File: config.mk
export PLATFORM = ihp-sg13g2
export DESIGN_NAME = rename_rob_flat
export DESIGN_NICKNAME = d
export VERILOG_FILES = /design/src/rtl/rename_rob_pkg.sv /design/src/rtl/rename_rob_if.sv /design/src/rtl/rename_rob_wrap_ptr.sv /design/src/rtl/rename_rob.sv /design/src/flat_wrapper.sv
export SDC_FILE = /design/constraint.sdc
export NUM_CORES = 1
export LEC_CHECK = 0
export BUFFER_PORTS_ARGS = -buffer_cell sg13g2_buf_4
export CAP_MARGIN = 40
export CORE_ASPECT_RATIO = 1.5
export CORE_MARGIN = 20
export CORE_UTILIZATION = 61
export CTS_BUF_LIST = sg13g2_buf_2
export CTS_CLUSTER_SIZE = 5
export DETAILED_ROUTE_END_ITERATION = 6
export MAX_ROUTING_LAYER = Metal4
export PLACE_DENSITY = 0.84
export SLEW_MARGIN = 20
export SYNTH_ARGS = -nofsm -noshare
export SYNTH_HDL_FRONTEND = slang
export SYNTH_SLANG_ARGS = --single-unit
File: constraint.sdc
create_clock -name clk -period 1.6 [get_ports clk]
set_input_delay 0 -clock clk [delete_from_list [all_inputs] [get_ports clk]]
set_output_delay 0 -clock clk [all_outputs]
set_load 0.02 [all_outputs]
File: src/rtl/rename_rob_pkg.sv
// Shared types and sizing for the rename reorder buffer.
// Contents: physical register id type, ROB tag and occupancy types,
//           the per-entry record, and the fixed ROB depth.
// Latency / backpressure: not applicable (types only).
package rob_pkg;

  // 16-entry physical register pool in the renamer
  localparam int PREG_W    = 4;
  // Power of two, >= 2; tags wrap naturally because of this
  localparam int ROB_DEPTH = 8;
  localparam int TAG_W     = $clog2(ROB_DEPTH);

  typedef logic [PREG_W-1:0] preg_t;
  typedef logic [TAG_W-1:0]  rob_tag_t;
  // One extra bit so a full ROB (count == ROB_DEPTH) is representable
  typedef logic [TAG_W:0]    rob_cnt_t;

  typedef struct packed {
    logic  valid;
    logic  done;
    preg_t old_preg;
    preg_t new_preg;
  } rob_entry_t;

endpackage

File: src/rtl/rename_rob_if.sv
// Handshake bundle between the renamer / execution side and the ROB.
// master: drives alloc and completion, observes ready, tag, retire, status.
// slave:  the ROB itself.
interface rename_rob_if import rob_pkg::*; ();

  logic                alloc_valid;
  logic [2*PREG_W-1:0] alloc_wbs;      // {old_preg, new_preg}
  logic                alloc_ready;
  rob_tag_t            alloc_tag;
  logic                complete_valid;
  rob_tag_t            complete_tag;
  logic                retire_valid;
  preg_t               retire_preg;
  rob_cnt_t            count;
  logic                empty;
  logic                full;

  modport master (
    output alloc_valid, alloc_wbs, complete_valid, complete_tag,
    input  alloc_ready, alloc_tag, retire_valid, retire_preg, count, empty, full
  );

  modport slave (
    input  alloc_valid, alloc_wbs, complete_valid, complete_tag,
    output alloc_ready, alloc_tag, retire_valid, retire_preg, count, empty, full
  );

endinterface

File: src/rtl/rename_rob_wrap_ptr.sv
// Enable-increment pointer, wraps modulo 2**W, synchronous active-high reset.
// Ports: clk, rst, en (advance this edge), ptr (current value).
// Latency: ptr updates one edge after en; no backpressure.
module wrap_ptr #(
  parameter int W = 3
) (
  input  logic         clk,
  input  logic         rst,
  input  logic         en,
  output logic [W-1:0] ptr
);

  always_ff @(posedge clk) begin
    if (rst)     ptr <= '0;
    else if (en) ptr <= ptr + W'(1);
  end

endmodule

File: src/rtl/rename_rob.sv
// In-order ROB behind the renamer: records {old,new} pregs in program order,
// marks entries done out of order, retires the oldest done entry per cycle and
// returns its old_preg to the free pool. Complete at edge E -> pop at E+1 ->
// retire_valid high the cycle after. alloc_ready = !full; a same-edge pop
// does not open a slot.
// Ports: clk, rst (sync, active-high), rif (slave side of rename_rob_if).
module rename_rob import rob_pkg::*; (
  input logic         clk,
  input logic         rst,
  rename_rob_if.slave rif
);

  localparam rob_cnt_t CNT_FULL = rob_cnt_t'(ROB_DEPTH);

  rob_entry_t ent [ROB_DEPTH];
  rob_tag_t   head;
  rob_tag_t   tail;
  rob_cnt_t   count_q;
  logic       alloc_fire;
  logic       pop;

  assign rif.full        = (count_q == CNT_FULL);
  assign rif.empty       = (count_q == '0);
  assign rif.count       = count_q;
  assign rif.alloc_ready = !rif.full;
  assign rif.alloc_tag   = tail;

  assign alloc_fire = rif.alloc_valid && rif.alloc_ready;
  // Uses the registered done bit, so a completion can never pop in the same edge
  assign pop        = ent[head].valid && ent[head].done;

  wrap_ptr #(.W(TAG_W)) u_head (.clk(clk), .rst(rst), .en(pop),        .ptr(head));
  wrap_ptr #(.W(TAG_W)) u_tail (.clk(clk), .rst(rst), .en(alloc_fire), .ptr(tail));

  // Entry array. The slots touched in one edge never collide: alloc writes an
  // invalid slot at tail (not full), pop clears the valid slot at head, and a
  // completion only lands on valid slots, so it cannot hit the tail slot.
  always_ff @(posedge clk) begin
    if (rst) begin
      for (int i = 0; i < ROB_DEPTH; i++) ent[i] <= '0;
    end else begin
      if (rif.complete_valid && ent[rif.complete_tag].valid)
        ent[rif.complete_tag].done <= 1'b1;
      if (pop) begin
        ent[head].valid <= 1'b0;
        ent[head].done  <= 1'b0;
      end
      if (alloc_fire) begin
        ent[tail].valid    <= 1'b1;
        ent[tail].done     <= 1'b0;
        ent[tail].old_preg <= rif.alloc_wbs[2*PREG_W-1:PREG_W];
        ent[tail].new_preg <= rif.alloc_wbs[PREG_W-1:0];
      end
    end
  end

  // Retire port; retire_preg holds its last value between retires
  always_ff @(posedge clk) begin
    if (rst) begin
      rif.retire_valid <= 1'b0;
      rif.retire_preg  <= '0;
    end else begin
      rif.retire_valid <= pop;
      if (pop) rif.retire_preg <= ent[head].old_preg;
    end
  end

  always_ff @(posedge clk) begin
    if (rst) begin
      count_q <= '0;
    end else begin
      case ({alloc_fire, pop})
        2'b10:   count_q <= count_q + rob_cnt_t'(1);
        2'b01:   count_q <= count_q - rob_cnt_t'(1);
        default: count_q <= count_q;
      endcase
    end
  end

endmodule

File: src/flat_wrapper.sv
// flat-port wrapper written by rule: the top's interface ports become plain ports
module rename_rob_flat import rob_pkg::*;
  (clk, rst, rif_alloc_valid, rif_alloc_wbs, rif_complete_valid, rif_complete_tag, rif_alloc_ready, rif_alloc_tag, rif_retire_valid, rif_retire_preg, rif_count, rif_empty, rif_full);
  rename_rob_if rif_i ();
  input logic clk;
  input logic rst;
  input wire logic [$bits(rif_i.alloc_valid)-1:0] rif_alloc_valid;
  input wire logic [$bits(rif_i.alloc_wbs)-1:0] rif_alloc_wbs;
  input wire logic [$bits(rif_i.complete_valid)-1:0] rif_complete_valid;
  input wire logic [$bits(rif_i.complete_tag)-1:0] rif_complete_tag;
  output wire logic [$bits(rif_i.alloc_ready)-1:0] rif_alloc_ready;
  output wire logic [$bits(rif_i.alloc_tag)-1:0] rif_alloc_tag;
  output wire logic [$bits(rif_i.retire_valid)-1:0] rif_retire_valid;
  output wire logic [$bits(rif_i.retire_preg)-1:0] rif_retire_preg;
  output wire logic [$bits(rif_i.count)-1:0] rif_count;
  output wire logic [$bits(rif_i.empty)-1:0] rif_empty;
  output wire logic [$bits(rif_i.full)-1:0] rif_full;
  assign rif_i.alloc_valid = rif_alloc_valid;
  assign rif_i.alloc_wbs = rif_alloc_wbs;
  assign rif_i.complete_valid = rif_complete_valid;
  assign rif_i.complete_tag = rif_complete_tag;
  assign rif_alloc_ready = rif_i.alloc_ready;
  assign rif_alloc_tag = rif_i.alloc_tag;
  assign rif_retire_valid = rif_i.retire_valid;
  assign rif_retire_preg = rif_i.retire_preg;
  assign rif_count = rif_i.count;
  assign rif_empty = rif_i.empty;
  assign rif_full = rif_i.full;
  rename_rob u_core (.clk(clk), .rst(rst), .rif(rif_i));
endmodule
==> impl_metrics.json, run 1 <==
{
  "vias": 2766,
  "placedCellCount": 434,
  "grt_antenna_before_repair": 0,
  "dp_hpwl_um": 8730,
  "io_pins": 30,
  "timing.final.crit_share_pct": 92.0,
  "synth_area_mm2": 0.00640,
  "globalRouteTotalUtil_pct": 11.8,
  "htree_num_levels": 4,
  "final_max_slew_viol_count": 0,
  "synth-seq-area-share_pct": 50.6,
  "diodes": 0,
  "final-seq-area_mm2": 0.00323,
  "skew_ns": 0.0115,
  "post-cts-setup-buffers": 0,
  "worstPathArrival_ns": 1.66,
  "start_util_pct": 63.7,
  "drc_errors": 0,
  "critPathCaptureType": "flip-flop",
  "outcome": "finished with violations",
  "required_ns": 1.79,
  "num_tap_cells": 0,
  "powerDensity_mw_per_mm2": 409,
  "vias_per_cell": 5.79,
  "ant_nets": 0,
  "drive_gt1_share_pct": 11.1,
  "critical_path_class": "in -> reg",
  "slew_headroom_pct": 87.8,
  "fill_cells": 439,
  "dr_wl_metal3_um": 4220,
  "ir_worst_vdd_uv": 2630,
  "cp_slowest_cell": "dlygate4sd3_1",
  "routed_wl_um": 11700,
  "setup_tns_ns": 0,
  "route.metal4.wl_um": 826,
  "multiInputGateArea_mm2": 0.00280,
  "finalWorstPathRequiredPeriod_ns": 1.47,
  "dr.pass1.iters": 4,
  "nets": 481,
  "syn_area_per_cell_um2": 18.9,
  "port_buffers": 25,
  "rsz0062_at_grt": "no",
  "synth_flop_cell": "dfrbpq_1",
  "overflow": 0,
  "max_stage_delay_ns": 0.43,
  "synth_top_cells_by_count": "66 x dfrbpq_1, 47 x nand2_1, 31 x mux2_1",
  "gp_congestion": 0.622,
  "syn_inst": 338,
  "synth_area_leaders": "dfrbpq_1 51%, mux2_1 8.8%, mux4_1 6.6%, nand2_1 5.3%, nor2b_1 3.8%",
  "dieHeight_um": 165,
  "final_cells": 478,
  "clk_latency_ns": 0.33,
  "clk_path_buf_depth": 2,
  "finalHoldViolations": 0,
  "crit_chain": "dlygate4sd3_1 -> buf_4 -> buf_1 -> inv_1 -> and3_1 -> nand4_1 -> dlygate4sd3_1 -> a221oi_1",
  "cts-buffers-inserted": 17,
  "area_growth_pct": 18.8,
  "grt_pass1_wl_um": 18500,
  "cpMostUsedCell": "dlygate4sd3_1",
  "hp-class": "in -> reg",
  "grt_max_degree": 17,
  "max_freq_ghz": 0.680,
  "core_area_mm2": 0.0100,
  "cts_tree": "done",
  "worst_pin_slew_ns": 0.307,
  "yosys.area.top_type": "dfrbpq_1",
  "yosysTopAreaCellShare_pct": 50.6,
  "p_leak_uw": 0.192,
  "drv_fanout": 1,
  "wire_per_inst_um": 24.4,
  "cp-start-kind": "primary input",
  "yosys_register_bits": 66,
  "grt_pass1_vias": 2763,
  "violations": "fanout limit",
  "cts.sinks": 66,
  "clk_pin_slew_worst_paths_ns": 0.06,
  "critPathMaxFanout": 8,
  "cts_root_buffer": "buf_2",
  "setup_viol": 0,
  "dr.first_iter.drc_count": 198,
  "maxCapViolations": 0,
  "synth_most_common_cell": "dfrbpq_1",
  "die_w_um": 124,
  "synth_cell_types": 35,
  "rows": 32,
  "wl_metal2_um": 6610,
  "die_area_mm2": 0.0204,
  "ys_warn_count": 1
}
power by group:
group	internal [uW]	switching, uW	total [uW]
Clock	232	390	623
Sequential	2260	20.4	2280
Combinational	94.3	111	206
layout make-up:
cell class	count	share of cell area, %
Clock buffer	17	2.03
Tie cell	66	6.30
Sequential cell	66	42.6
Inverter	13	0.955
Clock inverter	14	1.00
Timing Repair Buffer	65	10.3
Multi-Input combinational cell	237	36.8
final timing paths:
path	to	cells past startpoint	slack, ns	start
min reg2reg	u_core.ent[1][7]	2	0.31	u_core.ent[1][7]
max reg2reg	u_core.rif.count[3]	8	0.16	flip-flop
min	u_core.u_tail.ptr[1]	3	0.20	rst
max	u_core.ent[7][8]	8	0.13	rst
critical path: cells and delay by family:
| kind | cells | cell delay [ns] |
|---|---|---|
| buffers and inverters | 5 | 1.23 |
| and+or+nand+nor | 2 | 0.29 |
| AOI/OAI and AO/OA | 1 | 0.15 |
cells in the final DEF (no fill, tap or decap), types with 2 or more instances in the layout:
cell           count
nand3b_1           2
nor3_1             8
and3_1             6
nand4_1            3
dfrbpq_1          66
nand2b_1           2
a221oi_1          10
and2_1             7
dlygate4sd3_1     13
xnor2_1            6
nor2_1            25
o21ai_1           16
buf_4             26
inv_1             26
buf_1             23
xor2_1             2
mux4_1            11
mux2_1            31
a21oi_1            5
tiehi             66
nand3_1           16
nor2b_1           27
buf_2             20
nand2_1           47
nor3_2             2
or2_1              4
repair_timing:
action | in CTS | in global routing
endpoints found under the setup margin | 0 | 2
hold buffers | 13 | 0
endpoints found under the hold margin | 50 | 0
gates resized for setup | 0 | 1
flip-flops by register name, summed over array words and instances (netlist names), named ones only:
signal and count:
u_core.rif.retire_valid 1, u_core.u_tail.ptr 3, u_core.ent 48, u_core.rif.count 4, u_core.u_head.ptr 3, u_core.rif.retire_preg 4
metal layers:
layer	GRT usage (%)	share of wire, %
Metal5	-	0
Metal4	0.191	7.1
Metal3	10.6	36
Metal2	25.1	57
cells by family (layout without fill, tap and decap cells):
family          after synthesis  in the layout  share of synthesized area [%]
simple gates                154            154                           21.0
flops                        66             66                           50.6
mux                          42             42                           15.3
buf+inv                      34            109                           5.56
compound gates               33             33                           5.64
xor+xnor                      8              8                           1.82
other cells                   1             66                          0.113
metrics by stage:
stage / hold WS (ns) / setup WS [ns] / cell area, um2 / power [uW] / utilization [%]
2_1_floorplan: 0.0956 / 0.332 / 6870 / 2430 / -
4_1_cts: 0.197 / 0.128 / 7590 / 3120 / 75.6
3_5_place_dp: 0.160 / 0.160 / 7150 / 2510 / 71.2
6_report: 0.200 / 0.128 / 7600 / 3110 / 75.7
3_3_place_gp: 0.160 / 0.225 / 7150 / 2500 / 71.2
5_1_grt: 0.158 / 0.0180 / 7600 / 3210 / 75.7
(Power assumes the default switching activity.)
==> run 2, diff against run 1 <==
- CORE_UTILIZATION: 61 -> 55
- GPL_ROUTABILITY_DRIVEN: default -> 1
- PLACE_DENSITY: 0.84 -> 0.79
- clock period: 1.6 -> 1.3 ns (I/O delays scaled with it)
==> run 2 against run 1 <==
  * The run still ends with fanout limit unresolved
  * Sequential cell count is the same
  * Largest power group unchanged
  * Largest cell class unchanged
  * Critical endpoint is now u_core.rif.count[0]
  * Wire length fell by 1.1%
  * Critical path type is now reg -> reg
  * Register-to-register slack got worse by 0.11 ns
  * Non-clock buffer count increased by 15
  * Die area rose by 7.8%
  * Cell count grew 3.1%
  * Combinational power increased by 28%
  * Final area is 2.5% higher
==> impl_metrics.json, run 2 (synthesis gave the netlist of run 1 again) <==
{
  "htree_num_levels": 4,
  "hp-class": "in -> reg",
  "diodes": 0,
  "ir_worst_vdd_uv": 4390,
  "cts-buffers-inserted": 17,
  "final_common_cell": "tiehi",
  "nets": 496,
  "required_ns": 1.49,
  "die_area_mm2": 0.0220,
  "dr.first_iter.drc_count": 202,
  "finalHoldViolations": 0,
  "skew_ns": 0.0150,
  "largest_reg_flops": 48,
  "whs_path_depth": 4,
  "dr_wl_metal3_um": 4220,
  "wl_metal2_um": 6750,
  "num_tap_cells": 0,
  "clk_pin_slew_worst_paths_ns": 0.07,
  "final_max_slew_viol_count": 0,
  "placedCellCount": 438,
  "critPathCaptureType": "flip-flop",
  "regMostFlops": "u_core.ent",
  "rrSetupSlack_ns": 0.05,
  "whs_endpoint": "u_core.ent[1][6]",
  "grt_pass1_wl_um": 18400,
  "fin_ws_ns": 0.0534,
  "vias_per_cell": 5.80,
  "drv_fanout": 1,
  "critical_path_class": "reg -> reg",
  "clk_latency_ns": 0.33,
  "routed_wl_um": 11500,
  "worst_pin_slew_ns": 0.382,
  "finalWorstPathRequiredPeriod_ns": 1.25,
  "fill_cells": 557,
  "route.metal4.wl_um": 561,
  "p_leak_uw": 0.257,
  "mostFrequentLayoutCells": "66 x tiehi, 65 x dfrbpq_1, 45 x nand2_1",
  "reg2regPathDepth": 7,
  "overflow": 0,
  "drc_errors": 0,
  "timing.final.crit_share_pct": 95.9,
  "cts.sinks": 66,
  "area_growth_pct": 21.8,
  "outcome": "finished with violations",
  "maxCapViolations": 0,
  "place_ws_ns": -0.00176,
  "port_buffers": 25,
  "critPathMaxFanout": 8,
  "setup_viol": 0,
  "dp_hpwl_um": 8610,
  "vias": 2859,
  "setup_tns_ns": 0,
  "rows": 34,
  "grt_max_degree": 17,
  "violations": "fanout limit",
  "cp-start-kind": "flip-flop",
  "clk_path_buf_depth": 2,
  "rsz0062_at_grt": "yes",
  "powerDensity_mw_per_mm2": 493,
  "gp_congestion": 0.570,
  "slew_headroom_pct": 84.8,
  "drive_gt1_share_pct": 14.6,
  "die_w_um": 128,
  "worstPathArrival_ns": 1.44,
  "grt_antenna_before_repair": 0,
  "final_core_util_pct": 69.0,
  "final_cells": 493,
  "core_area_mm2": 0.0113,
  "cts_tree": "done",
  "ant_nets": 0,
  "grt_pass1_vias": 2863,
  "dr.pass1.iters": 4,
  "start_util_pct": 56.7,
  "dieHeight_um": 172,
  "reg2reg_to": "u_core.rif.count[0]",
  "max_freq_ghz": 0.802,
  "globalRouteTotalUtil_pct": 10.7,
  "worstHoldStart": "rif_alloc_wbs[6]",
  "io_pins": 30,
  "wire_per_inst_um": 23.4,
  "cts_root_buffer": "buf_2"
}
==> run 2: what timing repair did <==
| item | in CTS | in global routing |
|---|---|---|
| setup endpoints to repair | 11 | 27 |
| hold buffers | 11 | 1 |
| setup buffers | 4 | 8 |
| cloned | 0 | 0 |
| pin swaps | 0 | 2 |
| hold endpoints to repair | 44 | 1 |
| gates resized for setup | 4 | 6 |
==> run 2: area by class of cell <==
class / instances / area, um2 / share of cell area, %
tie cells: 66 / 479 / 6.15
clock buffers: 17 / 154 / 1.98
inverters: 13 / 72.6 / 0.932
multi-input cells: 237 / 2820 / 36.2
flip-flops and latches: 66 / 3240 / 41.5
clock inverters: 14 / 76.2 / 0.978
repair buffers: 80 / 956 / 12.3
==> run 2: per-stage QoR <==
step	hold slack (ns)	instance area, um2	power (uW)
floorplan	0.0956	6870	3000
global placement	0.192	7210	3080
detailed placement	0.197	7210	3090
CTS	0.00672	7670	3850
global route	0.204	7790	3960
finish	0.241	7790	3840
==> run 2: where the power goes <==
part	total [uW]	switching, uW	internal [uW]
Sequential	2810	22.0	2780
Combinational	264	141	123
Clock	775	489	286
Total	3840	651	3190
==> run 2: worst max-delay path by stage <==
stage / from / end / slack [ns]
floorplan: u_core.rif.count[0] / u_core.ent[3][4] / 0.03
global placement: flip-flop / u_core.ent[3][8] / 0.008
detailed placement: flip-flop / u_core.ent[4][9] / -0.002
CTS: u_core.ent[2][9] / u_core.rif.count[0] / 0.01
global route: u_core.ent[4][9] / u_core.rif.count[0] / -0.02
finish: flip-flop / u_core.rif.count[0] / 0.05
==> run 2: critical path, cell delays in order, from the launching register on <==
cell and delay (ns):
dfrbpq_2 0.22, buf_8 0.09, mux4_1 0.22, mux2_2 0.17, buf_2 0.12, buf_1 0.11, xnor2_1 0.10, nor2_1 0.07
==> run 2: metal layers <==
layer / vias to the layer above / share of wire (%) / GRT usage (%)
Metal4: 0 / 4.9 / 0
Metal1: 1462 / - / -
Metal3: 90 / 37 / 9.92
Metal2: 1307 / 59 / 22.3
Metal5: - / 0 / -
==> run 3, diff against run 2 <==
- CELL_PAD_IN_SITES_DETAIL_PLACEMENT: default -> 1
- CELL_PAD_IN_SITES_GLOBAL_PLACEMENT: default -> 1
- CORE_ASPECT_RATIO: 1.5 -> 1.75
- CORE_UTILIZATION: 55 -> 45
- PLACE_DENSITY: 0.79 -> default
- PLACE_DENSITY_LB_ADDON: default -> 0.1
==> run 3 against run 2 <==
  * The run ends with fanout limit, setup timing unresolved
  * Via count down 1.9%
  * Largest cell class unchanged
  * Non-clock buffer count up 9
  * Sequential power about the same
  * Sequential cell count unchanged
  * Maximum frequency down 5.0%
  * Worst hold slack worse by 0.0082 ns
  * Clock skew down 0.0069 ns
  * Final area up 2.3%
  * Critical path type unchanged
  * Sequential share of layout area down 0.93 points
  * Wire length up 16%
  * Register-to-register slack worse by 0.07 ns
==> impl_metrics.json, run 3 (synthesis gave the netlist of run 1 again) <==
{
  "wire_per_inst_um": 26.6,
  "max_freq_ghz": 0.762,
  "core_area_mm2": 0.0139,
  "slew_headroom_pct": 82.9,
  "io_pins": 30,
  "rows": 41,
  "rrSetupSlack_ns": -0.01,
  "endpoint": "u_core.ent[4][9]",
  "final_common_cell": "tiehi",
  "reg2reg_to": "u_core.ent[4][9]",
  "largest_reg_flops": 48,
  "mostFrequentLayoutCells": "66 x tiehi, 65 x dfrbpq_1, 44 x nand2_1",
  "routed_wl_um": 13400,
  "diodes": 0,
  "p_leak_uw": 0.366,
  "cp-start-kind": "flip-flop",
  "skew_ns": 0.00807,
  "outcome": "finished with violations",
  "fin_ws_ns": -0.0119,
  "timing.final.crit_share_pct": 101,
  "nets": 505,
  "dr.first_iter.drc_count": 200,
  "worst_pin_slew_ns": 0.430,
  "violations": "fanout limit, setup timing",
  "die_area_mm2": 0.0257,
  "drv_fanout": 1,
  "final-seq-area_mm2": 0.00324,
  "dp_hpwl_um": 9710,
  "clk_latency_ns": 0.34,
  "regMostFlops": "u_core.ent",
  "drive_gt1_share_pct": 15.1,
  "critPathMaxFanout": 7,
  "final_core_util_pct": 57.3,
  "grt_antenna_before_repair": 0,
  "grt_pass1_vias": 3009,
  "num_tap_cells": 0,
  "start_util_pct": 46.0,
  "timing.hold.ws_ns": 0.232,
  "multiInputGateArea_mm2": 0.00284,
  "cts.sinks": 66,
  "cts-buffers-inserted": 17,
  "rsz0062_at_grt": "yes",
  "drc_errors": 0,
  "finalWorstPathRequiredPeriod_ns": 1.31,
  "final_max_slew_viol_count": 0,
  "clk_pin_slew_worst_paths_ns": 0.07,
  "finalHoldViolations": 0,
  "setup_viol": 2,
  "critPathCaptureType": "flip-flop",
  "dr.pass1.iters": 4,
  "gp_congestion": 0.621,
  "ir_worst_vdd_uv": 4800,
  "overflow": 0,
  "reg2regPathDepth": 8,
  "power_uw": 3860,
  "worstPathArrival_ns": 1.53,
  "powerDensity_mw_per_mm2": 485,
  "globalRouteTotalUtil_pct": 10.6,
  "cts_tree": "done",
  "vias_per_cell": 5.59,
  "required_ns": 1.52,
  "grt_pass1_wl_um": 20700,
  "hp-class": "in -> reg",
  "clk_path_buf_depth": 2,
  "cts_root_buffer": "buf_2",
  "fill_cells": 916,
  "maxCapViolations": 0,
  "die_w_um": 130,
  "htree_num_levels": 4,
  "critical_path_class": "reg -> reg",
  "area_growth_pct": 24.6,
  "grt_max_degree": 17,
  "vias": 2805,
  "port_buffers": 25,
  "ant_nets": 0,
  "dieHeight_um": 198
}
[run 3: area by class of cell]
cell class                 instances  area share (%)
clock inverter                    14           0.957
clock buffer                      17            1.94
tie                               66            6.01
inverter                          13           0.911
sequential                        66            40.6
timing repair buffer              89            14.0
multi-input combinational        237            35.6
[run 3: layer usage]
metal | share of wire, % | track usage [%] | vias up | routed length [um]
Metal1 | - | - | 1480 | -
Metal2 | 62 | 21.7 | 1297 | 8240
Metal3 | 37 | 10.1 | 28 | 4990
Metal4 | 1.0 | 0.167 | 0 | 135
Metal5 | 0 | - | - | 0
[run 3: worst min-delay path by stage]
stage,startpoint,cells after the start,end,slack (ns)
finish,rif_alloc_wbs[4],4,u_core.ent[2][4],0.23
global route,rif_alloc_wbs[5],4,u_core.ent[1][5],0.18
floorplan,rif_alloc_wbs[4],2,u_core.ent[1][4],0.1
CTS,rif_alloc_wbs[7],4,u_core.ent[1][7],0.21
detailed placement,rif_alloc_wbs[7],3,u_core.ent[1][7],0.20
global placement,rif_alloc_wbs[5],3,u_core.ent[1][5],0.19
[run 3: where the power goes]
part           internal [uW]  switching [uW]
registers               2780            22.3
logic                    133             150
clock network            286             487
total                   3200             659
[run 3: what timing repair did]
item / CTS / global route
endpoints found under the hold margin: 47 / 0
setup endpoints to repair: 11 / 31
hold buffers: 19 / 0
pin swaps: 0 / 3
resized for setup: 2 / 14
setup buffers: 5 / 11
[run 3: stage by stage]
stage          TNS (ns)  setup WS (ns)  cells  instance area (um2)
6_report        -0.0130        -0.0119    502                 7970
3_3_place_gp    -0.0261        -0.0261    436                 7220
3_5_place_dp     -0.103        -0.0378    436                 7220
2_1_floorplan         0         0.0319    403                 6870
4_1_cts        -0.00545       -0.00545    491                 7820
5_1_grt          -0.820        -0.0955    502                 7970
[run 3: critical path, stage by stage, from the launching register on]
cell	delay [ns]
dfrbpq_2	0.22
buf_8	0.09
nand3_1	0.10
o21ai_1	0.06
mux4_1	0.24
buf_2	0.11
and3_2	0.18
nor2b_2	0.12
o21ai_1	0.06
